[config.mk]
export PLATFORM = asap7
export DESIGN_NAME = cap_ram_rd_mb
export DESIGN_NICKNAME = d
export VERILOG_FILES = /design/src/rtl/cap_ram_rd_mb_pkg.sv /design/src/rtl/bus_delay.sv /design/src/rtl/cap_ram_rd_mb_fifo.sv /design/src/rtl/cap_ram_rd_mb.sv
export SDC_FILE = /design/constraint.sdc
export NUM_CORES = 1
export LEC_CHECK = 0
export BUFFER_PORTS_ARGS = -buffer_cell BUFx2_ASAP7_75t_R
export CAP_MARGIN = 20
export CORE_ASPECT_RATIO = 0.8
export CORE_MARGIN = 1
export CORE_UTILIZATION = 38
export CORNER = TC
export CTS_CLUSTER_SIZE = 10
export DETAILED_ROUTE_END_ITERATION = 12
export GPL_ROUTABILITY_DRIVEN = 1
export GPL_TIMING_DRIVEN = 0
export MAX_ROUTING_LAYER = M5
export PLACE_DENSITY = 0.56
export SLEW_MARGIN = 20
export SYNTH_ARGS = -nofsm -noshare
export SYNTH_HDL_FRONTEND = slang
export SYNTH_SLANG_ARGS = --single-unit
[constraint.sdc]
# times in ps, capacitances in fF
create_clock -name clk -period 513 [get_ports clk]
set_clock_uncertainty 20 [all_clocks]
set_input_delay 102.6 -clock clk [delete_from_list [all_inputs] [get_ports clk]]
set_output_delay 102.6 -clock clk [all_outputs]
set_load 3 [all_outputs]
[src/rtl/cap_ram_rd_mb_pkg.sv]
// cap_ram_pkg: shared types for the capture RAM read controller.
//   src_e  : which requester a RAM read belongs to
//   st_e   : debug stream FSM states
//   tag_t  : per-read tag that travels alongside the RAM read latency
//   clog2  : constant-function ceil(log2(v))
package cap_ram_pkg;

    typedef enum logic {
        SRC_HOST = 1'b0,
        SRC_DBG  = 1'b1
    } src_e;

    typedef enum logic [1:0] {
        ST_IDLE   = 2'd0,
        ST_STREAM = 2'd1,
        ST_DRAIN  = 2'd2
    } st_e;

    // Bank select is carried at a fixed generous width so the struct does not
    // depend on NUM_BANKS; only the low clog2(NUM_BANKS) bits are ever nonzero.
    localparam int TAG_BSEL_W = 8;

    typedef struct packed {
        logic                  vld;
        src_e                  src;
        logic [TAG_BSEL_W-1:0] bsel;
        logic                  wide;
    } tag_t;

    function automatic int clog2(input int v);
        int r = 0;
        while ((1 << r) < v) r++;
        return r;
    endfunction

endpackage

[src/rtl/bus_delay.sv]
// bus_delay: fixed-latency register pipeline.
//   clk, rst_n : clock, asynchronous active-high reset (clears every stage)
//   d_i        : W-bit input
//   q_o        : d_i delayed by DEPTH cycles (DEPTH >= 1)
module bus_delay #(
    parameter int W     = 1,
    parameter int DEPTH = 1
) (
    input  logic         clk,
    input  logic         rst_n,
    input  logic [W-1:0] d_i,
    output logic [W-1:0] q_o
);

    logic [DEPTH-1:0][W-1:0] pipe_q;

    always_ff @(posedge clk or posedge rst_n) begin
        if (rst_n) begin
            pipe_q <= '0;
        end else begin
            pipe_q[0] <= d_i;
            for (int i = 1; i < DEPTH; i++) pipe_q[i] <= pipe_q[i-1];
        end
    end

    assign q_o = pipe_q[DEPTH-1];

endmodule

[src/rtl/cap_ram_rd_mb_fifo.sv]
// cap_rd_fifo: synchronous FIFO, DEPTH x W, first-word-fall-through head.
//   clk, rst_n : clock, asynchronous active-high reset
//   push_i     : write din_i (caller guarantees not full)
//   pop_i      : drop head (caller guarantees not empty)
//   dout_o     : current head entry
//   empty_o    : no entries
//   count_o    : number of entries held
module cap_rd_fifo
    import cap_ram_pkg::*;
#(
    parameter  int W     = 64,
    parameter  int DEPTH = 8,
    localparam int PW    = (clog2(DEPTH) < 1) ? 1 : clog2(DEPTH),
    localparam int CW    = clog2(DEPTH + 1)
) (
    input  logic          clk,
    input  logic          rst_n,
    input  logic          push_i,
    input  logic [W-1:0]  din_i,
    input  logic          pop_i,
    output logic [W-1:0]  dout_o,
    output logic          empty_o,
    output logic [CW-1:0] count_o
);

    logic [W-1:0]  mem_q [DEPTH];
    logic [PW-1:0] wptr_q, rptr_q;
    logic [CW-1:0] cnt_q, cnt_d;

    // DEPTH need not be a power of two, so pointers wrap explicitly.
    function automatic logic [PW-1:0] ptr_inc(input logic [PW-1:0] p);
        return (p == PW'(DEPTH - 1)) ? '0 : p + PW'(1);
    endfunction

    always_comb begin
        cnt_d = cnt_q;
        if (push_i && !pop_i)      cnt_d = cnt_q + CW'(1);
        else if (pop_i && !push_i) cnt_d = cnt_q - CW'(1);
    end

    always_ff @(posedge clk or posedge rst_n) begin
        if (rst_n) begin
            wptr_q <= '0;
            rptr_q <= '0;
            cnt_q  <= '0;
        end else begin
            if (push_i) wptr_q <= ptr_inc(wptr_q);
            if (pop_i)  rptr_q <= ptr_inc(rptr_q);
            cnt_q <= cnt_d;
        end
    end

    always_ff @(posedge clk) begin
        if (push_i) mem_q[wptr_q] <= din_i;
    end

    assign dout_o  = mem_q[rptr_q];
    assign empty_o = (cnt_q == '0);
    assign count_o = cnt_q;

endmodule

[src/rtl/cap_ram_rd_mb.sv]
// cap_ram_rd_mb: multi-bank read controller for the capture RAM.
// Serves one-shot host register reads and an auto-incrementing debug stream
// from NUM_BANKS single-port banks, in deep (address MSBs pick a bank) or wide
// (all banks concatenated) store mode.
// Ports:
//   clk, rst_n                 clock, asynchronous active-high reset
//   capture_mode/cap_dbg_mode  stream path active when equal (host reads ignored)
//   store_mode                 1 = wide, 0 = deep
//   capture_max_addr           stream wrap address, inclusive
//   capture_rd_en/_addr        host read strobe/address
//   capture_rd_vld/_data       host read return, data held until next valid
//   dbg_rd_en                  stream enable (level)
//   dbg_rd_vld/_rdy/_data      stream output, ready/valid
//   ram_rd_en/ram_raddr        registered per-bank read enable/address
//   ram_rdata                  per-bank read data, RAM_READ_DELAY after ram_rd_en
// Optional build macro CAP_RD_ADDR_TAG_EN adds capture_rd_addr_o/dbg_rd_addr_o,
// the address of each returned word, aligned with its valid.
module cap_ram_rd_mb
    import cap_ram_pkg::*;
#(
    parameter  int NUM_BANKS      = 4,
    parameter  int BANK_DW        = 16,
    parameter  int BANK_AW        = 13,
    parameter  int RAM_READ_DELAY = 2,
    parameter  int MODE_WIDTH     = 4,
    parameter  int FIFO_DEPTH     = 8,
    localparam int BSEL_W         = clog2(NUM_BANKS),
    localparam int AW             = BANK_AW + BSEL_W,
    localparam int DW             = NUM_BANKS * BANK_DW
) (
    input  logic                         clk,
    input  logic                         rst_n,
    input  logic [MODE_WIDTH-1:0]        capture_mode,
    input  logic [MODE_WIDTH-1:0]        cap_dbg_mode,
    input  logic                         store_mode,
    input  logic [AW-1:0]                capture_max_addr,
    input  logic                         capture_rd_en,
    input  logic [AW-1:0]                capture_rd_addr,
    output logic                         capture_rd_vld,
    output logic [DW-1:0]                capture_rd_data,
    input  logic                         dbg_rd_en,
    output logic                         dbg_rd_vld,
    input  logic                         dbg_rd_rdy,
    output logic [DW-1:0]                dbg_rd_data,
    output logic [NUM_BANKS-1:0]         ram_rd_en,
    output logic [NUM_BANKS*BANK_AW-1:0] ram_raddr,
    input  logic [NUM_BANKS*BANK_DW-1:0] ram_rdata
`ifdef CAP_RD_ADDR_TAG_EN
    ,
    output logic [AW-1:0]                capture_rd_addr_o,
    output logic [AW-1:0]                dbg_rd_addr_o
`endif
);

    localparam int CW = clog2(FIFO_DEPTH + 1);
`ifdef CAP_RD_ADDR_TAG_EN
    localparam int FW = DW + AW;
`else
    localparam int FW = DW;
`endif

    st_e                         state_q, state_d;
    logic [AW-1:0]               ptr_q, ptr_d, ptr_nxt;
    logic [BANK_AW-1:0]          ptr_lo_inc;
    logic [CW-1:0]               infl_q, infl_d, fifo_cnt;
    logic                        fifo_empty, fifo_pop;
    logic [FW-1:0]               fifo_din, fifo_dout;

    logic                        active, host_req, dbg_req, req, credit_ok;
    logic [AW-1:0]               req_addr;
    logic [BSEL_W-1:0]           req_bsel;
    logic [NUM_BANKS-1:0]        ram_rd_en_d, ram_rd_en_q;
    logic [NUM_BANKS*BANK_AW-1:0] ram_raddr_q;
    tag_t                        tag_d, tag_q, ret_tag;

    logic                        host_ret, dbg_ret;
    logic [BANK_DW-1:0]          ret_bank;
    logic [DW-1:0]               ret_data, cap_data_q;
    logic                        cap_vld_q;

    // ---------------- request side ----------------
    always_comb begin
        active    = (capture_mode == cap_dbg_mode);
        host_req  = capture_rd_en && !active;
        // Every outstanding stream read owns a FIFO slot from issue to pop.
        credit_ok = ({1'b0, infl_q} + {1'b0, fifo_cnt}) < (CW+1)'(FIFO_DEPTH);
        // Stream only issues while active, so it never collides with a host read.
        dbg_req   = (state_q == ST_STREAM) && dbg_rd_en && active && credit_ok;
        req       = host_req || dbg_req;
        req_addr  = host_req ? capture_rd_addr
                             : (store_mode ? AW'(ptr_q[BANK_AW-1:0]) : ptr_q);
        req_bsel  = req_addr[AW-1:BANK_AW];

        ram_rd_en_d = '0;
        if (req) begin
            if (store_mode) ram_rd_en_d = '1;
            else            ram_rd_en_d[req_bsel] = 1'b1;
        end

        tag_d.vld  = req;
        tag_d.src  = host_req ? SRC_HOST : SRC_DBG;
        tag_d.bsel = TAG_BSEL_W'(req_bsel);
        tag_d.wide = store_mode;
    end

    always_ff @(posedge clk or posedge rst_n) begin
        if (rst_n) begin
            ram_rd_en_q <= '0;
            ram_raddr_q <= '0;
            tag_q       <= '0;
        end else begin
            ram_rd_en_q <= ram_rd_en_d;
            if (req) ram_raddr_q <= {NUM_BANKS{req_addr[BANK_AW-1:0]}};
            tag_q       <= tag_d;
        end
    end

    assign ram_rd_en = ram_rd_en_q;
    assign ram_raddr = ram_raddr_q;

    // Tag lines up with ram_rdata: one register stage above plus the RAM latency.
    bus_delay #(.W($bits(tag_t)), .DEPTH(RAM_READ_DELAY)) u_tag_dly (
        .clk   (clk),
        .rst_n (rst_n),
        .d_i   (tag_q),
        .q_o   (ret_tag)
    );

    // ---------------- return side: routed by tag, not by current mode ----------------
    always_comb begin
        host_ret = ret_tag.vld && (ret_tag.src == SRC_HOST);
        dbg_ret  = ret_tag.vld && (ret_tag.src == SRC_DBG);
        ret_bank = ram_rdata[ret_tag.bsel*BANK_DW +: BANK_DW];
        ret_data = ret_tag.wide ? ram_rdata : DW'(ret_bank);
    end

    always_ff @(posedge clk or posedge rst_n) begin
        if (rst_n) begin
            cap_vld_q  <= 1'b0;
            cap_data_q <= '0;
        end else begin
            cap_vld_q <= host_ret;
            if (host_ret) cap_data_q <= ret_data;
        end
    end

    assign capture_rd_vld  = cap_vld_q;
    assign capture_rd_data = cap_data_q;

    // ---------------- stream FIFO ----------------
    assign fifo_pop = !fifo_empty && dbg_rd_rdy;

    cap_rd_fifo #(.W(FW), .DEPTH(FIFO_DEPTH)) u_fifo (
        .clk     (clk),
        .rst_n   (rst_n),
        .push_i  (dbg_ret),
        .din_i   (fifo_din),
        .pop_i   (fifo_pop),
        .dout_o  (fifo_dout),
        .empty_o (fifo_empty),
        .count_o (fifo_cnt)
    );

    assign dbg_rd_vld  = !fifo_empty;
    // Gated so the output reads zero out of reset even though FIFO storage is not cleared.
    assign dbg_rd_data = fifo_empty ? '0 : fifo_dout[DW-1:0];

`ifdef CAP_RD_ADDR_TAG_EN
    logic [AW-1:0] addr_q, ret_addr, cap_addr_q;

    always_ff @(posedge clk or posedge rst_n) begin
        if (rst_n) begin
            addr_q     <= '0;
            cap_addr_q <= '0;
        end else begin
            addr_q <= req_addr;
            if (host_ret) cap_addr_q <= ret_addr;
        end
    end

    bus_delay #(.W(AW), .DEPTH(RAM_READ_DELAY)) u_addr_dly (
        .clk   (clk),
        .rst_n (rst_n),
        .d_i   (addr_q),
        .q_o   (ret_addr)
    );

    assign fifo_din          = {ret_addr, ret_data};
    assign capture_rd_addr_o = cap_addr_q;
    assign dbg_rd_addr_o     = fifo_empty ? '0 : fifo_dout[FW-1:DW];
`else
    assign fifo_din = ret_data;
`endif

    // ---------------- in-flight stream reads ----------------
    always_comb begin
        infl_d = infl_q;
        if (dbg_req && !dbg_ret)      infl_d = infl_q + CW'(1);
        else if (!dbg_req && dbg_ret) infl_d = infl_q - CW'(1);
    end

    // ---------------- stream FSM ----------------
    always_comb begin
        state_d    = state_q;
        ptr_d      = ptr_q;
        ptr_lo_inc = ptr_q[BANK_AW-1:0] + BANK_AW'(1);
        // A pointer already past the limit never matches and wraps through all-ones.
        if (store_mode)
            ptr_nxt = (ptr_q[BANK_AW-1:0] == capture_max_addr[BANK_AW-1:0]) ? '0 : AW'(ptr_lo_inc);
        else
            ptr_nxt = (ptr_q == capture_max_addr) ? '0 : ptr_q + AW'(1);

        case (state_q)
            ST_IDLE: begin
                ptr_d = '0;
                if (dbg_rd_en && active) state_d = ST_STREAM;
            end
            ST_STREAM: begin
                if (dbg_req) ptr_d = ptr_nxt;
                if (!dbg_rd_en || !active) state_d = ST_DRAIN;
            end
            ST_DRAIN: begin
                if (infl_q == '0 && fifo_empty) begin
                    state_d = ST_IDLE;
                    ptr_d   = '0;
                end
            end
            default: state_d = ST_IDLE;
        endcase
    end

    always_ff @(posedge clk or posedge rst_n) begin
        if (rst_n) begin
            state_q <= ST_IDLE;
            ptr_q   <= '0;
            infl_q  <= '0;
        end else begin
            state_q <= state_d;
            ptr_q   <= ptr_d;
            infl_q  <= infl_d;
        end
    end

endmodule

[asap7_excerpts/config.mk]
# Some lines of asap7/config.mk
# The design's config.mk overrides what is set with ?=.
export DONT_USE_CELLS          = *x1p*_ASAP7* *xp*_ASAP7*
export DONT_USE_CELLS          += SDF* ICG*
export IO_PLACER_H             ?= M4
export IO_PLACER_V             ?= M5
export PLACE_DENSITY ?= 0.60
export MIN_ROUTING_LAYER       ?= M2
export MIN_CLK_ROUTING_LAYER   ?= M4
export MAX_ROUTING_LAYER       ?= M7
[asap7_excerpts/tech.lef]
# Some lines of asap7/lef/asap7_tech_1x_201209.lef
LAYER M2
  TYPE ROUTING ;
  DIRECTION HORIZONTAL ;
  WIDTH 0.018 ;
  PITCH 0.045 0.036 ;
END M2
LAYER M3
  TYPE ROUTING ;
  DIRECTION VERTICAL ;
  PITCH 0.036 ;
  WIDTH 0.018 ;
END M3
LAYER M4
  TYPE ROUTING ;
  DIRECTION HORIZONTAL ;
  PITCH 0.048 ;
  WIDTH 0.024 ;
END M4
LAYER M5
  TYPE ROUTING ;
  DIRECTION VERTICAL ;
  PITCH 0.048 ;
  WIDTH 0.024 ;
END M5
LAYER M6
  TYPE ROUTING ;
  DIRECTION HORIZONTAL ;
  PITCH 0.064 ;
  WIDTH 0.032 ;
END M6
LAYER M7
  TYPE ROUTING ;
  DIRECTION VERTICAL ;
  PITCH 0.064 ;
  WIDTH 0.032 ;
  TYPE ROUTING ;
  DIRECTION VERTICAL ;
END M7
# Some lines of asap7/lef/asap7sc7p5t_28_R_1x_220121a.lef
SITE asap7sc7p5t
  CLASS CORE ;
  SIZE 0.054 BY 0.270 ;
END asap7sc7p5t
[asap7_excerpts/setRC.tcl]
# Some lines of asap7/setRC.tcl
# kohm/um and fF/um, for estimates until the routed wires are extracted.
set_layer_rc -layer M2 -resistance 4.62311E-02 -capacitance 1.84542E-01
set_layer_rc -layer M3 -resistance 3.63251E-02 -capacitance 1.53955E-01
set_layer_rc -layer M4 -resistance 2.03083E-02 -capacitance 1.89434E-01
set_layer_rc -layer M5 -resistance 1.93005E-02 -capacitance 1.71593E-01
set_layer_rc -layer M6 -resistance 1.18619E-02 -capacitance 1.76146E-01
set_layer_rc -layer M7 -resistance 1.25311E-02 -capacitance 1.47030E-01
set_wire_rc -signal -resistance 3.23151E-02 -capacitance 1.73323E-01
set_wire_rc -clock -resistance 5.13971E-02 -capacitance 1.44549E-01
[asap7_excerpts/cells.lib]
/* An excerpt, not the whole library; the values are those that the flow read. Cells: for some kinds
   of gate, the type with the most total area after synthesis (run 1). Some cells of the worst setup
   path after layout (run 1) are included. Some of that path's arcs have their delay table, in full.
   The other tables are samples, cut to their first index points. Units and nominal conditions, the
   same in each file, are given once. Everything else is left out. */
/* asap7/lib/NLDM/asap7sc7p5t_AO_RVT_TT_nldm_211120.lib.gz */
library (asap7sc7p5t_AO_RVT_TT_nldm_211120) {
  delay_model : table_lookup;
  capacitive_load_unit (1,ff);
  leakage_power_unit : "1pW";
  time_unit : "1ps";
  voltage_unit : "1V";
  input_threshold_pct_fall : 50;
  input_threshold_pct_rise : 50;
  nom_temperature : 25;
  nom_voltage : 0.7;
  output_threshold_pct_fall : 50;
  output_threshold_pct_rise : 50;
  slew_lower_threshold_pct_fall : 10;
  slew_lower_threshold_pct_rise : 10;
  slew_upper_threshold_pct_fall : 90;
  slew_upper_threshold_pct_rise : 90;
  operating_conditions (PVT_0P7V_25C) {
    process : 1;
    temperature : 25;
    voltage : 0.7;
  }
  cell (AO21x1_ASAP7_75t_R) {
    area : 0.08748;
    leakage_power () {
      value : 121.333;
    }
    pin (Y) {
      direction : output;
      function : "(A1 * A2) + (B)";
      max_capacitance : 46.08;
    }
    pin (A1) {
      direction : input;
      capacitance : 0.556025;
    }
    pin (A2) {
      direction : input;
      capacitance : 0.57002;
    }
    pin (B) {
      direction : input;
      capacitance : 0.570737;
    }
  }
}
/* asap7/lib/NLDM/asap7sc7p5t_OA_RVT_TT_nldm_211120.lib.gz */
library (asap7sc7p5t_OA_RVT_TT_nldm_211120) {
  cell (OA211x2_ASAP7_75t_R) {
    area : 0.11664;
    leakage_power () {
      value : 158.446;
    }
    pin (Y) {
      direction : output;
      function : "(A1 * B * C) + (A2 * B * C)";
      max_capacitance : 92.16;
    }
    pin (A1) {
      direction : input;
      capacitance : 0.488092;
    }
    pin (A2) {
      direction : input;
      capacitance : 0.516908;
    }
    pin (B) {
      direction : input;
      capacitance : 0.393812;
    }
    pin (C) {
      direction : input;
      capacitance : 0.404454;
    }
  }
}
/* asap7/lib/NLDM/asap7sc7p5t_SEQ_RVT_TT_nldm_220123.lib */
library (asap7sc7p5t_SEQ_RVT_TT_nldm_220123) {
  lu_table_template (delay_template_7x7) {
    variable_1 : input_net_transition;
    variable_2 : total_output_net_capacitance;
  }
  power_lut_template (passive_power_template_7x1) {
    variable_1 : input_transition_time;
  }
  cell (DFFASRHQNx1_ASAP7_75t_R) {
    area : 0.37908;
    pin (QN) {
      direction : output;
      function : "IQN";
      max_capacitance : 46.08;
      timing () {
        related_pin : "CLK";
        timing_sense : non_unate;
        timing_type : rising_edge;
        cell_rise (delay_template_7x7) {
          index_1 ("5, 10, 20, 40, 80, 160, 320");
          index_2 ("0.72, 1.44, 2.88, 5.76, 11.52, 23.04, 46.08");
          values ( \
            "51.286, 56.4726, 65.0016, 79.1087, 103.387, 149.391, 240.437", \
            "53.0107, 58.1956, 66.7304, 80.8384, 105.117, 151.12, 242.151", \
            "56.3661, 61.5683, 70.0939, 84.197, 108.496, 154.343, 245.679", \
            "61.9452, 67.1315, 75.668, 89.7751, 114.05, 160.054, 251.087", \
            "69.8395, 75.034, 83.5705, 97.6775, 121.97, 167.944, 259.157", \
            "80.5917, 85.7686, 94.3048, 108.414, 132.658, 178.637, 269.669", \
            "94.6007, 99.7828, 108.309, 122.414, 146.703, 192.672, 283.54" \
          );
        }
      }
    }
    pin (CLK) {
      direction : input;
      capacitance : 0.462899;
    }
    pin (D) {
      direction : input;
      capacitance : 0.561679;
    }
    pin (RESETN) {
      direction : input;
      capacitance : 0.73979;
    }
    pin (SETN) {
      direction : input;
      capacitance : 1.07945;
    }
    ff (IQN,IQNN) {
      clear : "!SETN";
      clocked_on : "CLK";
      next_state : "!D";
      preset : "!RESETN";
    }
  }
  cell (DFFHQNx1_ASAP7_75t_R) {
    area : 0.2916;
    leakage_power () {
      value : 229.737;
    }
    pin (QN) {
      direction : output;
      function : "IQN";
      max_capacitance : 46.08;
    }
    pin (CLK) {
      direction : input;
      capacitance : 0.474736;
      internal_power () {
        when : "(!D * !QN)";
        fall_power (passive_power_template_7x1) {
          index_1 ("5, 10");
          values ( \
            "0.573837, 0.570405" \
          );
        }
      }
    }
    pin (D) {
      direction : input;
      capacitance : 0.558822;
    }
    ff (IQN,IQNN) {
      clocked_on : "CLK";
      next_state : "!D";
    }
  }
}
/* asap7/lib/NLDM/asap7sc7p5t_SIMPLE_RVT_TT_nldm_211120.lib.gz */
library (asap7sc7p5t_SIMPLE_RVT_TT_nldm_211120) {
  lu_table_template (delay_template_7x7_x1) {
    variable_1 : input_net_transition;
    variable_2 : total_output_net_capacitance;
  }
  cell (NOR2x1_ASAP7_75t_R) {
    area : 0.08748;
    leakage_power () {
      value : 82.0628;
    }
    pin (Y) {
      direction : output;
      function : "(!A * !B)";
      max_capacitance : 46.08;
    }
    pin (A) {
      direction : input;
      capacitance : 1.00136;
    }
    pin (B) {
      direction : input;
      capacitance : 1.01718;
    }
  }
  cell (OR3x1_ASAP7_75t_R) {
    area : 0.08748;
    pin (Y) {
      direction : output;
      function : "(A) + (B) + (C)";
      max_capacitance : 46.08;
      timing () {
        related_pin : "B";
        timing_sense : positive_unate;
        timing_type : combinational;
        cell_fall (delay_template_7x7_x1) {
          index_1 ("5, 10, 20, 40, 80, 160, 320");
          index_2 ("0.72, 1.44, 2.88, 5.76, 11.52, 23.04, 46.08");
          values ( \
            "27.4302, 31.0292, 36.947, 47.2419, 66.3424, 103.807, 178.462", \
            "28.5706, 32.1562, 38.094, 48.3869, 67.5059, 104.964, 179.622", \
            "30.9661, 34.5532, 40.4876, 50.7821, 69.9154, 107.366, 182.025", \
            "35.4464, 39.0772, 45.0603, 55.3883, 74.5117, 111.955, 186.613", \
            "42.1911, 46.0072, 52.2006, 62.8343, 82.1971, 119.682, 194.327", \
            "52.2049, 56.285, 62.7755, 73.5906, 93.0974, 131.046, 205.641", \
            "67.7803, 72.1708, 79.2073, 90.3937, 110.074, 147.822, 223.104" \
          );
        }
      }
    }
    pin (A) {
      direction : input;
      capacitance : 0.591509;
    }
    pin (B) {
      direction : input;
      capacitance : 0.553062;
    }
    pin (C) {
      direction : input;
      capacitance : 0.553348;
    }
  }
}
After elaboration in Yosys (flattened, before gate mapping). Memory sizes are Yosys's and may differ from the RTL's. Cells that the tools add are included.

Register bits after elaboration: 167. Memory bits (writable): 512. Input bits: 108. Output and inout bits: 186. Logic and storage cells: 99. Memories kept: 1.

$add $sub $neg: 9. Magnitude comparators: 3. Equal/unequal tests: 11. Shift-type cells: 1. Mux-type cells: 27. Bitwise logic cells: 1. Reduce and logical (&&, ||, !) cells: 30.

Memory list: u_fifo.mem_q (depth 8, width 64, rd ports 1, clocked after memory_dff 0, wr ports 1, line cap_ram_rd_mb_fifo.sv:26) `logic [W-1:0] mem_q [DEPTH];`.

Operators with widths (count): $mux W64 (2); $mux W15 (6); $shiftx A64 B7 Y16 (1); $pmux W15 S3 (1); $mux W4 (6); $add A15 B1 Y15 const B (1); $eq A15 B15 Y1 (1); $logic_and A1 B1 Y1 (14); $add A13 B1 Y13 const B (1); $eq A13 B13 Y1 (1); $mux W13 (1); $add A4 B1 Y4 const B (2); $logic_not A4 Y1 (2); $sub A4 B1 Y4 const B (2); $add A3 B1 Y3 const B (2); $eq A3 B3 Y1 const B (2); $logic_not A1 Y1 (6); $mux W2 (3); $mux W3 (2); $ne A2 B2 Y1 const B (3); $pmux W2 S3 (1); $reduce_and A3 Y1 (2); $add A4 B4 Y5 (1); $lt A5 B4 Y1 const B (1); other kinds (13) (18).

Logic depth before layout (Yosys ltp). Gate-level depths: netlist (run 1).

Depth in word-level cells: 10. Depth in mapped cells: 10. Mapped depth without buffers: 9.

Hierarchy. A second synthesis (run 1) with hierarchy kept.

Cells, all modules: 3552. Area total of the unflattened synthesis: 453.292 µm².

By module, submodules not included: cap_rd_fifo (instances 1, cells an instance 2626, area each 337.104 µm², sequential area each 153.090 µm²); cap_ram_rd_mb (instances 1, cells an instance 869, area each 105.326 µm², sequential area each 40.941 µm²); bus_delay (instances 1, cells an instance 57, area each 10.862 µm², sequential area each 8.340 µm²).

Worst setup path after synthesis (run 1). No wires, ideal clock.

Path kind: flip-flop to output port. Start: register u_fifo.rptr_q[0]. End: output port dbg_rd_data[63]. Arrival: 261.0 ps. Required time: 390.4 ps. Slack: 129.4 ps. Cell stages (with the launch flop): 8. Path through: DFFASRHQNx1 -> BUFx2 -> BUFx2 -> BUFx2 -> NAND2x1 -> OA211x2 -> OR3x1 -> AND3x1.

Longest elaborated chain between the ends: 2.

RTL lines: start, declared (line cap_ram_rd_mb_fifo.sv:27) `logic [PW-1:0] wptr_q, rptr_q;`; start signal, assigned (line cap_ram_rd_mb_fifo.sv:48) `if (pop_i) rptr_q <= ptr_inc(rptr_q);`; $mem_v2 Z8 W64; $mux W64 (line cap_ram_rd_mb.sv:166) `assign dbg_rd_data = fifo_empty ? '0 : fifo_dout[DW-1:0];`; end, declared (line cap_ram_rd_mb.sv:44) `output logic [DW-1:0] dbg_rd_data,`.

Every way passes these cells.

Final worst setup path (run 1).
Start: register u_fifo.rptr_q[0]. End: output port dbg_rd_data[54].

The elaborated chain is that of the path after synthesis.

The excerpt's cells in the synthesized netlist (run 1).
Cells by type: DFFHQNx1 (count 512, area of all instances 149.299 µm²); AO21x1 (count 619, area of all instances 54.150 µm²); NOR2x1 (count 597, area of all instances 52.226 µm²); DFFASRHQNx1 (count 128, area of all instances 48.522 µm²); OA211x2 (count 275, area of all instances 32.076 µm²); OR3x1 (count 139, area of all instances 12.160 µm²); other types (29) (count 1270, area of all instances 95.601 µm²); all cells (count 3540, area of all instances 444.034 µm²).

Slew, load and delay along the final worst setup path (run 1). With extracted wires. A load is pins plus wire; the timer also models wire resistance, so a delay can differ from the table's value at that load.

Path kind: flip-flop to output port. Clock arrival at the launching flip-flop: 99.5 ps.

Arcs: DFFASRHQNx1 (pins CLK to QN, edge in and out rise to rise, input wire delay 0.0 ps, input slew 11.4 ps, fanout 2, output load 1.89 fF, arc delay 61.3 ps, output arrival 160.8 ps); BUFx6f (pins A to Y, edge in and out rise to rise, input wire delay 0.1 ps, input slew 30.8 ps, fanout 10, output load 14.28 fF, arc delay 29.5 ps, output arrival 190.4 ps); BUFx12f (pins A to Y, edge in and out rise to rise, input wire delay 2.9 ps, input slew 28.9 ps, fanout 10, output load 25.30 fF, arc delay 27.6 ps, output arrival 220.9 ps); BUFx6f (pins A to Y, edge in and out rise to rise, input wire delay 6.7 ps, input slew 33.9 ps, fanout 10, output load 11.38 fF, arc delay 28.8 ps, output arrival 256.5 ps); NAND2x1 (pins A to Y, edge in and out rise to fall, input wire delay 1.9 ps, input slew 23.5 ps, fanout 1, output load 0.47 fF, arc delay 10.2 ps, output arrival 268.5 ps); OA211x2 (pins B to Y, edge in and out fall to fall, input wire delay 0.0 ps, input slew 11.8 ps, fanout 1, output load 0.61 fF, arc delay 35.1 ps, output arrival 303.7 ps); OR3x1 (pins B to Y, edge in and out fall to fall, input wire delay 0.0 ps, input slew 12.6 ps, fanout 1, output load 1.79 fF, arc delay 34.0 ps, output arrival 337.8 ps); AND3x1 (pins C to Y, edge in and out fall to fall, input wire delay 0.4 ps, input slew 20.0 ps, fanout 1, output load 1.45 fF, arc delay 23.1 ps, output arrival 361.3 ps); BUFx2 (pins A to Y, edge in and out fall to fall, input wire delay 0.3 ps, input slew 13.5 ps, fanout 1, output load 3.20 fF, arc delay 24.9 ps, output arrival 386.5 ps).

Arrival: 386.8 ps. Required time: 390.4 ps. Slack: 3.6 ps.

==> summary.md, run 1 <==
| Metric | Value |
|---|---|
| Status | `finished, final reports clean` |
| Max frequency | `1.963 GHz` |
| Top layer in use | `M5` |
| Hold Crit Class | `input pin to flop` |
| Critical Path AT | `387 ps` |
| Crit path capture type | `output port` |
| Htree depth | `3` |
| PnR Total Power | `8.024 mW` |
| Crit path buffers/inverters | `4` |
| Fin Setup TNS | `0 ps` |
| Share of the synthesized area in the top cell type | `33.62%` |
| Relative slew margins | `60.60%` |
| Syn-to-layout area delta | `14.58%` |
| Final hold violation count | `0` |
| Yosys cell types | `35` |
| Final worst path period need | `509.4 ps` |
| M3 wire len | `5.815 mm` |
| Maximum VDD drop | `7557 uV` |
| Port bufs | `292` |
| CTS Buf Count | `73` |
| Largest net degree at the start of global routing | `45` |
| Commonest register cell after synthesis | `DFFHQNx1` |
| Number of antenna diodes | `0` |
| CTS tree | `built` |
| Root Buffer Master | `BUFx8` |
| # fillers | `6265` |
| Crit-path slowest cell | `DFFASRHQNx1` |
| Unrepaired setup endpoints after global routing | `true` |
| Nets | `4153` |
| Row cnt | `112` |
| Count of non-filler cells in the finished layout | `4355` |
| Crit-path leading delay family | `buffers and inverters` |
| DR DRC count | `0` |
| Vias in the first global route | `28720` |
| Comb power frac | `43.7%` |
| DP HPWL | `9.226 mm` |
| Int Pwr | `5.259 mW` |
| Switching share of power | `34.45%` |
| Overflow after GRT | `0` |
| Worst endpoint required time | `390 ps` |
| Clock Sinks | `640` |
| Sequential-to-total area share from yosys stat | `44.55%` |
| Sequential Power Share | `36.1%` |
| Final hold slack | `10.10 ps` |
| Critical path class | `flop to output port` |
| Clock Path Buffers | `3` |
| Pre-antenna DRT Iters | `5` |
| Most common cell on crit path | `BUFx6f` |
| First-pass GRT wire length | `18.03 mm` |
| Core footprint | `0.001155 sq mm` |
| Worst slew pin tran | `126.1 ps` |
| Async SR Flop Fraction | `20.00%` |
| Via count | `32810` |
| FF+latch count, synth | `640` |
| Post-Synthesis Cells | `3540` |
| Fin. max-slew vios | `0` |
| # IOs | `294` |
| CP Cell Sequence | `BUFx6f -> BUFx12f -> BUFx6f -> NAND2x1 -> OA211x2 -> OR3x1 -> AND3x1 -> BUFx2` |
| CP startpoint kind | `flop` |
| Clock power share | `20.2%` |
| First DRT Iteration DRCs | `741` |
| Die H | `32.57 microns` |
| Switch Pwr | `2.764 mW` |
| M4 wire length | `873 microns` |
| Max_cap viols | `0` |
| Worst-path clk slew | `11 ps` |
| Drt wl/cell | `2.906 microns` |
| Drt total wl | `12.66 mm` |
| Initial Util | `38.46%` |
| GRT Util Overall | `14.64%` |
| Synth Cell Area | `444.0 sq um` |
| Share of layout cells above drive strength 1 | `27.79%` |
| Gp weighted congestion | `0.6325` |
| Via/cell ratio | `7.535` |
| Worst path max stage delay | `61 ps` |
| Full die area | `0.001310 sq mm` |
| Ys Warns | `1` |
| Power per cell area | `15770 mW/mm^2` |
| Dominant cells by area after synthesis | `DFFHQNx1 34%, AO21x1 12%, NOR2x1 12%` |
| Inst Count DP | `4243` |
| Post-placement cell area | `480.3 sq um` |
| Leakage | `425.4 nW` |
| Chip width | `40.22 microns` |
| Final setup vio count | `0` |
| Avg Inst Size Synth | `0.1254 sq um` |
| Routed Antenna Nets | `0` |
| Finished Cell Area | `508.8 sq um` |
| M2 wire length | `5.565 mm` |
| Crit share post-route | `99.30%` |
| Leading area contributor after synthesis | `DFFHQNx1` |
| Latest clock arrival within the worst-skew pair | `101 ps` |
| Max FO, Critical Path | `10` |
-- synth_stat cells (3+ instances only) --
library cell / count
AOI21x1: 6
OAI22x1: 3
OR5x1: 8
DFFASRHQNx1: 128
OA21x2: 22
BUFx2: 300
AND4x1: 13
INVx1: 388
DFFHQNx1: 512
AND5x1: 3
AO221x1: 5
OA211x2: 275
XNOR2x2: 23
XOR2x2: 7
AND2x2: 65
AO22x1: 6
AND3x1: 88
NAND2x1: 262
OR2x2: 25
OR4x1: 3
AO21x1: 619
NAND3x1: 3
OR3x1: 139
NOR2x1: 597
AO32x1: 26
-- what timing repair did --
action                                  4_1_cts  5_1_grt
hold buffers                                  3        0
gates cloned                                  0        0
gates resized for setup                      75       29
pin swaps                                     0        1
setup buffers                                 3        0
endpoints found under the hold margin        14        0
endpoints found under the setup margin       64       64
-- power groups by stage --
stage | Sequential (mW) | Clock, mW | Combinational, mW
final | 2.90 | 1.62 | 3.50
after global routing | 2.93 | 1.69 | 3.67
after CTS | 2.90 | 1.63 | 3.49
after detailed placement | 2.94 | 0 | 3.42
after global placement | 2.94 | 0 | 3.41
after floorplan | 2.90 | 0 | 2.75
-- worst reg2reg max path: stages, from the launching register on --
cell and delay (ps):
DFFASRHQNx1 77, BUFx2 45, INVx1 42, BUFx2 45, OA211x2 41, OA21x2 28
AO21x1 49, AO21x1 41
-- layer usage --
metal | up-vias | track usage [%]
M1 | 12440 | -
M5 | 0 | 2.385
M7 | - | -
M4 | 340 | 2.470
M2 | 18390 | 28.57
M3 | 1636 | 21.63
M6 | 0 | -
-- final timing paths --
path                                startpoint                  end  slack, ps  depth (start not counted)
min in group asynchronous                rst_n  capture_rd_data[49]         23                          4
max reg2reg                   u_tag_dly.q_o[1]   capture_rd_data[2]        105                          7
min                                 store_mode             tag_q[0]         10                          2
max                           u_fifo.rptr_q[0]      dbg_rd_data[54]          4                          8
max in group asynchronous                rst_n  capture_rd_data[19]        303                          6
min reg2reg                u_tag_dly.pipe_q[0]     u_tag_dly.q_o[0]         19                          1
-- area by class of cell --
type,count,area [sq um],area share (%)
clock inverters,2,0.5249,0.1032
well taps,281,8.194,1.611
tie cells,128,5.599,1.100
plain buffers,304,24.68,4.852
inverters,388,17.01,3.344
flip-flops and latches,640,197.8,38.88
clock buffers,104,25.11,4.935
repair buffers,301,23.01,4.522
multi-input cells,2207,206.8,40.65
-- cells by family (layout without fill, tap and decap cells) --
group	count (synthesis)	count (layout)	synth area share [%]
fa+ha+maj	2	2	0.09194
other cells	1	128	0.009851
flops	640	640	44.55
compound gates	968	968	21.43
buf+inv	692	1099	8.866
simple gates	1207	1207	23.97
xor+xnor	30	30	1.084
-- placed cells by master, fill, tap and decap left out, types with 5 or more instances in the layout --
master       instances
INVx1              387
BUFx16f             68
AO221x1              5
BUFx3               44
DFFASRHQNx1        128
AO21x1             619
XNOR2x2             23
DFFHQNx1           512
AND3x1              88
BUFx6f              15
AOI21x1              6
AND4x1              13
TIEHIx1            128
AO22x1               6
AND2x2              65
AO32x1              26
XOR2x2               7
BUFx2              561
OR5x1                8
NAND2x1            262
BUFx8                9
OA21x2              22
BUFx4f               7
NOR2x1             597
OR2x2               25
OR3x1              139
OA211x2            275
-- registers in the layout, summed over array words and instances, names as in the netlist --
signal,count
u_fifo.wptr_q,3
u_fifo.count_o,4
infl_q,4
ram_rd_en,4
tag_q,5
u_fifo.rptr_q,3
u_fifo.mem_q,512
capture_rd_data,64
capture_rd_vld,1
ptr_q,15
ram_raddr,13
u_tag_dly.pipe_q,5
u_tag_dly.q_o,5
state_q,2
-- stage by stage --
step,util (%),setup slack (ps)
6_report,44.07,3.580
5_1_grt,44.07,-11.28
4_1_cts,44.01,-3.572
3_5_place_dp,41.60,39.35
3_3_place_gp,41.50,-159.7
2_1_floorplan,-,45.89
(Power assumes the default switching activity.)
==> run 2: changes to the inputs <==
--- a/config.mk
+++ b/config.mk
@@ -5,7 +5,6 @@
 export SDC_FILE = /design/constraint.sdc
 export NUM_CORES = 1
 export LEC_CHECK = 0
-export BUFFER_PORTS_ARGS = -buffer_cell BUFx2_ASAP7_75t_R
 export CAP_MARGIN = 20
 export CORE_ASPECT_RATIO = 0.8
 export CORE_MARGIN = 1
@@ -13,10 +12,12 @@
 export CORNER = TC
 export CTS_CLUSTER_SIZE = 10
 export DETAILED_ROUTE_END_ITERATION = 12
+export DONT_BUFFER_PORTS = 1
 export GPL_ROUTABILITY_DRIVEN = 1
 export GPL_TIMING_DRIVEN = 0
+export HOLD_SLACK_MARGIN = 15.0
 export MAX_ROUTING_LAYER = M5
-export PLACE_DENSITY = 0.56
+export PLACE_DENSITY = 0.54
 export SLEW_MARGIN = 20
 export SYNTH_ARGS = -nofsm -noshare
 export SYNTH_HDL_FRONTEND = slang
==> constraint.sdc (replaced) <==
# times in ps, capacitances in fF
create_clock -name clk -period 513 [get_ports clk]
set_clock_uncertainty 20 [all_clocks]
set_input_delay 102.6 -clock clk [delete_from_list [all_inputs] [get_ports clk]]
set_output_delay 102.6 -clock clk [all_outputs]
set_load 1 [all_outputs]
==> run 2 against run 1 <==
- maximum frequency grew 2.9%
- global-route usage is essentially flat
- critical path type unchanged
- count of clock-buffer cells in the layout shrank 2
- register-to-register slack is essentially flat
- via count shrank 2.2%
- cell area shrank 3.5%
- largest power group unchanged
- power shrank 4.9%
- combinational power shrank 11%
- worst setup slack gained 14 ps
==> summary.md, run 2 (synthesis gave the netlist of run 1 again) <==
| Metric | Value |
|---|---|
| Crit-path slowest cell | `DFFASRHQNx1 (unchanged)` |
| Port bufs | `0 (was 292)` |
| Root Buffer Master | `BUFx8 (unchanged)` |
| Max FO, Critical Path | `10 (unchanged)` |
| Latest clock arrival within the worst-skew pair | `105 ps (was 101 ps)` |
| Worst hold endpoint | `u_tag_dly.q_o[2] (was tag_q[0])` |
| Relative slew margins | `62.43% (was 60.60%)` |
| Final hold slack | `15.87 ps (was 10.10 ps)` |
| Most flops, register | `u_fifo.mem_q (unchanged)` |
| Hold wc startpoint | `u_tag_dly.pipe_q[2] (was store_mode)` |
| Finished Cell Area | `491.1 sq um (was 508.8 sq um)` |
| Pre-antenna DRT Iters | `4 (was 5)` |
| Maximum VDD drop | `4717 uV (was 7557 uV)` |
| Crit-path leading delay family | `buffers and inverters (unchanged)` |
| PnR Total Power | `7.628 mW (was 8.024 mW)` |
| CTS Buf Count | `73 (unchanged)` |
| Commonest non-fill, non-tap cells in the layout | `619 x AO21x1, 597 x NOR2x1, 512 x DFFHQNx1, 387 x INVx1, 354 x BUFx2 (was 619 x AO21x1, 597 x NOR2x1, 561 x BUFx2, 512 x DFFHQNx1, 387 x INVx1)` |
| Critical Path AT | `373 ps (was 387 ps)` |
| Post-placement cell area | `459.0 sq um (was 480.3 sq um)` |
| End-of-flow core utilization | `42.54% (was 44.07%)` |
| # fillers | `6042 (was 6265)` |
| Drt wl/cell | `3.067 microns (was 2.906 microns)` |
| Htree depth | `3 (unchanged)` |
| Syn-to-layout area delta | `10.61% (was 14.58%)` |
| GRT Util Overall | `14.62% (was 14.64%)` |
| Critical R2R Capture | `u_fifo.count_o[3] (was capture_rd_data[2])` |
| Hold Path Cell Cnt | `1 (was 2)` |
| Power per cell area | `15530 mW/mm^2 (was 15770 mW/mm^2)` |
| CP Cell Sequence | `BUFx6f -> BUFx4f -> BUFx2 -> OA211x2 -> OR3x1 -> AND3x1 (was BUFx6f -> BUFx12f -> BUFx6f -> NAND2x1 -> OA211x2 -> OR3x1 -> AND3x1 -> BUFx2)` |
| Final worst path period need | `495.2 ps (was 509.4 ps)` |
| Most common cell after layout, fill and taps aside | `AO21x1 (unchanged)` |
| First-pass GRT wire length | `17.83 mm (was 18.03 mm)` |
| Via/cell ratio | `7.770 (was 7.535)` |
| First DRT Iteration DRCs | `810 (was 741)` |
| Max_cap viols | `0 (unchanged)` |
| Worst-path clk slew | `12 ps (was 11 ps)` |
| Overflow after GRT | `0 (unchanged)` |
| Clock Sinks | `640 (unchanged)` |
| Share of layout cells above drive strength 1 | `23.54% (was 27.79%)` |
| Crit path capture type | `output port (unchanged)` |
| Routed Antenna Nets | `0 (unchanged)` |
| Unrepaired setup endpoints after global routing | `false (was true)` |
| Worst slew pin tran | `120.2 ps (was 126.1 ps)` |
| Initial Util | `38.46% (unchanged)` |
| DP HPWL | `9.177 mm (was 9.226 mm)` |
| Final hold violation count | `0 (unchanged)` |
| Final setup vio count | `0 (unchanged)` |
| CP startpoint kind | `flop (unchanged)` |
| Vias in the first global route | `27370 (was 28720)` |
| Via count | `32080 (was 32810)` |
| Register-to-register setup slack | `105 ps (about the same)` |
| Drt total wl | `12.66 mm (about the same)` |
| Max frequency | `2.019 GHz (was 1.963 GHz)` |
| Leakage | `406.7 nW (was 425.4 nW)` |
| Worst path max stage delay | `63 ps (was 61 ps)` |
| DR DRC count | `0 (unchanged)` |
| Die H | `32.57 microns (unchanged)` |
| Full die area | `0.001310 sq mm (unchanged)` |
| Chip width | `40.22 microns (unchanged)` |
| CTS tree | `built (unchanged)` |
| Critical path class | `flop to output port (unchanged)` |
| Worst endpoint required time | `390 ps (about the same)` |
| Row cnt | `112 (unchanged)` |
| Max FFs per register | `512 (unchanged)` |
| Fin. max-slew vios | `0 (unchanged)` |
| # IOs | `294 (unchanged)` |
| Clock Path Buffers | `3 (unchanged)` |
| Number of antenna diodes | `0 (unchanged)` |
| Largest net degree at the start of global routing | `45 (unchanged)` |
| Core footprint | `0.001155 sq mm (unchanged)` |
| Crit path buffers/inverters | `3 (was 4)` |
| Nets | `3929 (was 4153)` |
| Cells on worst reg2reg path | `10 (was 7)` |
| Crit share post-route | `96.53% (was 99.30%)` |
| Hold Crit Class | `flop to flop (was input pin to flop)` |
| Status | `finished, final reports clean (unchanged)` |
| Gp weighted congestion | `0.6188 (was 0.6325)` |
| Worst flop-to-flop path startpoint | `u_fifo.count_o[0] (was u_tag_dly.q_o[1])` |
## run 2: changes by cell type in the layout (fill, tap and decap cells not counted), sizes merged
cell / before / now
BUF: 709 / 483
CKINVDC: 1 / 0
INV: 389 / 390
## run 2: through the flow
stage               instances  setup WS (ps)  TNS [ps]
floorplan                3667          45.89         0
global placement         3948         -137.7    -13464
detailed placement       3951          64.31         0
CTS                      4117        -0.1584   -0.1584
global route             4129          1.185         0
finish                   4129          17.78         0
## run 2: per-layer routing
metal | up-vias | GRT usage (%) | wire length [microns]
M1 | 11990 | - | -
M7 | - | - | 0
M5 | 0 | 2.385 | 412
M4 | 338 | 2.700 | 853
M6 | 0 | - | 0
M3 | 1655 | 21.49 | 5798
M2 | 18090 | 28.43 | 5598
## run 2: final cells by class
class | count | area [sq um] | area share (%)
Tap cell | 281 | 8.194 | 1.668
Inverter | 388 | 17.01 | 3.464
Buffer | 304 | 23.49 | 4.783
Clock inverter | 2 | 0.2916 | 0.05937
Timing Repair Buffer | 77 | 6.707 | 1.366
Multi-Input combinational cell | 2207 | 206.8 | 42.11
Tie cell | 128 | 5.599 | 1.140
Clock buffer | 102 | 25.21 | 5.133
Sequential cell | 640 | 197.8 | 40.28
## run 2: where the power goes
part           switching [mW]  internal [mW]
Sequential              0.441           2.46
Clock                   0.619           1.01
Combinational            1.49           1.60
## run 2: what timing repair did
item                                    4_1_cts  5_1_grt
setup buffers                                 0        8
hold buffers                                 62        4
hold endpoints to repair                    146        5
resized for setup                            25       29
endpoints found under the setup margin       64       64
## run 2: worst max-delay path by stage
stage                          start                  end  cells past startpoint
floorplan                      rst_n   capture_rd_data[0]                      1
global placement               rst_n  capture_rd_data[20]                      1
detailed placement  u_fifo.rptr_q[0]      dbg_rd_data[63]                      7
CTS                 u_fifo.rptr_q[0]      dbg_rd_data[33]                      7
global route        u_fifo.rptr_q[0]      dbg_rd_data[54]                      6
finish              u_fifo.rptr_q[0]      dbg_rd_data[33]                      6
==> run 3: changes to the inputs <==
--- a/config.mk
+++ b/config.mk
@@ -17,7 +17,8 @@
 export GPL_TIMING_DRIVEN = 0
 export HOLD_SLACK_MARGIN = 15.0
 export MAX_ROUTING_LAYER = M5
-export PLACE_DENSITY = 0.54
+export PLACE_DENSITY_LB_ADDON = 0.15
+export SKIP_CTS_REPAIR_TIMING = 1
 export SLEW_MARGIN = 20
 export SYNTH_ARGS = -nofsm -noshare
 export SYNTH_HDL_FRONTEND = slang
==> constraint.sdc (replaced) <==
# times in ps, capacitances in fF
create_clock -name clk -period 513 [get_ports clk]
set_clock_uncertainty 20 [all_clocks]
set_input_delay 25.65 -clock clk [delete_from_list [all_inputs] [get_ports clk]]
set_output_delay 25.65 -clock clk [all_outputs]
set_load 1 [all_outputs]
==> run 3 against run 2 <==
- global-route usage decreased by 0.10 points
- via count increased by 5.7%
- sequential power is essentially flat
- non-clock buffer count is 443 higher
- maximum frequency rose by 3.4%
- worst setup slack improved by 16 ps
- combinational power about the same
- die area did not move
- cell area grew 6.4%
==> summary.md, run 3 (synthesis gave the netlist of run 1 again) <==
| Metric | Value |
|---|---|
| Critical Path AT | `433 ps (was 373 ps)` |
| # fillers | `6128 (was 6042)` |
| Largest net degree at the start of global routing | `48 (was 45)` |
| Crit path capture type | `output port (unchanged)` |
| Routed Antenna Nets | `0 (unchanged)` |
| Clock Sinks | `640 (unchanged)` |
| Hold Crit Class | `flop to flop (unchanged)` |
| Worst hold endpoint | `u_tag_dly.q_o[1] (was u_tag_dly.q_o[2])` |
| CP startpoint kind | `flop (unchanged)` |
| Max frequency | `2.088 GHz (was 2.019 GHz)` |
| Drt wl/cell | `2.861 microns (was 3.067 microns)` |
| Worst slew pin tran | `100.6 ps (was 120.2 ps)` |
| Vias in the first global route | `27210 (was 27370)` |
| Die H | `32.57 microns (unchanged)` |
| Multi-input logic area | `206.8 sq um (unchanged)` |
| Inst Count DP | `3951 (unchanged)` |
| Initial Util | `38.46% (unchanged)` |
| Final worst path period need | `478.9 ps (was 495.2 ps)` |
| Pre-antenna DRT Iters | `4 (unchanged)` |
| PnR Total Power | `7.674 mW (was 7.628 mW)` |
| Port bufs | `0 (unchanged)` |
| Max FO, Critical Path | `10 (unchanged)` |
| Most flops, register | `u_fifo.mem_q (unchanged)` |
| Fin. max-slew vios | `0 (unchanged)` |
| Chip width | `40.22 microns (unchanged)` |
| Maximum VDD drop | `4984 uV (was 4717 uV)` |
| Max_cap viols | `0 (unchanged)` |
| Critical R2R Capture | `u_fifo.count_o[3] (unchanged)` |
| Via count | `33900 (was 32080)` |
| Hold Path Cell Cnt | `1 (unchanged)` |
| Core footprint | `0.001155 sq mm (unchanged)` |
| Leakage | `438.5 nW (was 406.7 nW)` |
| First-pass GRT wire length | `17.69 mm (was 17.83 mm)` |
| Drt total wl | `13.09 mm (was 12.66 mm)` |
| Share of layout cells above drive strength 1 | `31.49% (was 23.54%)` |
| Full die area | `0.001310 sq mm (unchanged)` |
| DR DRC count | `0 (unchanged)` |
| Worst endpoint required time | `467 ps (was 390 ps)` |
| Latest clock arrival within the worst-skew pair | `102 ps (was 105 ps)` |
| Htree depth | `3 (unchanged)` |
| Unrepaired setup endpoints after global routing | `false (unchanged)` |
| Max FFs per register | `512 (unchanged)` |
| M3 wire len | `5.936 mm (was 5.798 mm)` |
| Relative slew margins | `68.56% (was 62.43%)` |
| Syn-to-layout area delta | `17.66% (was 10.61%)` |
| Worst-path clk slew | `11 ps (was 12 ps)` |
| Gp weighted congestion | `0.6293 (was 0.6188)` |
| First DRT Iteration DRCs | `824 (was 810)` |
| Final hold slack | `20.52 ps (was 15.87 ps)` |
| Count of non-filler cells in the finished layout | `4575 (was 4129)` |
| Fin Setup TNS | `0 ps (unchanged)` |
| CTS tree | `built (unchanged)` |
| Register-to-register setup slack | `84 ps (was 105 ps)` |
| Worst flop-to-flop path startpoint | `u_fifo.count_o[1] (was u_fifo.count_o[0])` |
| Cells on worst reg2reg path | `11 (was 10)` |
| M4 wire length | `1.011 mm (was 853 microns)` |
| Top layer in use | `M5 (unchanged)` |
| Power per cell area | `14690 mW/mm^2 (was 15530 mW/mm^2)` |
| DP HPWL | `9.162 mm (was 9.177 mm)` |
| Root Buffer Master | `BUFx8 (unchanged)` |
| GRT Util Overall | `14.51% (was 14.62%)` |
| Final hold violation count | `0 (unchanged)` |
| Status | `finished, final reports clean (unchanged)` |
| Critical path class | `flop to output port (unchanged)` |
| M2 wire length | `5.619 mm (was 5.598 mm)` |
| Hold wc startpoint | `u_tag_dly.pipe_q[1] (was u_tag_dly.pipe_q[2])` |
| # IOs | `294 (unchanged)` |
| Via/cell ratio | `7.409 (was 7.770)` |
| Nets | `4372 (was 3929)` |
| FF+latch area | `197.8 sq um (unchanged)` |
| Pre-CTS WS | `108.6 ps (was 64.31 ps)` |
| Final setup vio count | `0 (unchanged)` |
| Final worst slack | `34.08 ps (was 17.78 ps)` |
| Crit share post-route | `93.36% (was 96.53%)` |
| Most common cell after layout, fill and taps aside | `BUFx2 (was AO21x1)` |
| CTS Buf Count | `73 (unchanged)` |
| Number of antenna diodes | `0 (unchanged)` |
| Overflow after GRT | `0 (unchanged)` |
| Commonest non-fill, non-tap cells in the layout | `845 x BUFx2, 619 x AO21x1, 597 x NOR2x1, 512 x DFFHQNx1, 387 x INVx1 (was 619 x AO21x1, 597 x NOR2x1, 512 x DFFHQNx1, 387 x INVx1, 354 x BUFx2)` |
| Clock Path Buffers | `3 (unchanged)` |
| Row cnt | `112 (unchanged)` |
## run 3: changes by cell type in the layout (fill, tap and decap cells not counted)
cell / change
BUFx4f: -9
BUFx3: -33
BUFx12f: -1
BUFx6f: -2
BUFx2: +491
## run 3: worst max-delay path by stage
stage / end / from / slack [ps] / cells past startpoint
final: dbg_rd_data[31] / u_fifo.rptr_q[0] / 34 / 7
after global routing: dbg_rd_data[31] / u_fifo.rptr_q[0] / 14 / 7
after CTS: dbg_rd_data[31] / u_fifo.rptr_q[0] / 24 / 7
after detailed placement: u_fifo.count_o[3] / u_fifo.count_o[1] / 109 / 10
after global placement: capture_rd_data[12] / rst_n / -63 / 1
after floorplan: capture_rd_data[0] / rst_n / 123 / 1
## run 3: routing by layer
layer  track usage [%]  vias up
M5               2.699        0
M3               20.97     1845
M1                   -    12880
M4               3.098      364
M2               28.00    18810
M6                   -        0
M7                   -        -
## run 3: layout make-up
type / instances / area share, %
Tap cell: 281 / 1.568
Multi-Input combinational cell: 2207 / 39.58
Inverter: 388 / 3.257
Sequential cell: 640 / 37.87
Timing Repair Buffer: 520 / 7.443
Tie cell: 128 / 1.072
Buffer: 304 / 4.287
Clock inverter: 2 / 0.05582
Clock buffer: 105 / 4.867
## run 3: worst max-delay path: stages, from the launching register on
cell	delay [ps]
DFFASRHQNx1	56
BUFx2	40
BUFx2	59
BUFx2	57
NAND2x1	14
OA211x2	36
OR3x1	31
AND3x1	25
## run 3: where the power goes
| group | internal [mW] | leakage [nW] | switching (mW) | total [mW] |
|---|---|---|---|---|
| clock network | 1.02 | 39.3 | 0.621 | 1.64 |
| logic | 1.63 | 263 | 1.50 | 3.13 |
| registers | 2.46 | 137 | 0.443 | 2.91 |
## run 3: per-stage QoR
| step | area (sq um) | utilization [%] |
|---|---|---|
| after floorplan | 449.6 | - |
| after global placement | 457.8 | 39.65 |
| after detailed placement | 459.0 | 39.76 |
| after CTS | 484.7 | 41.99 |
| after global routing | 522.4 | 45.25 |
| final | 522.4 | 45.25 |
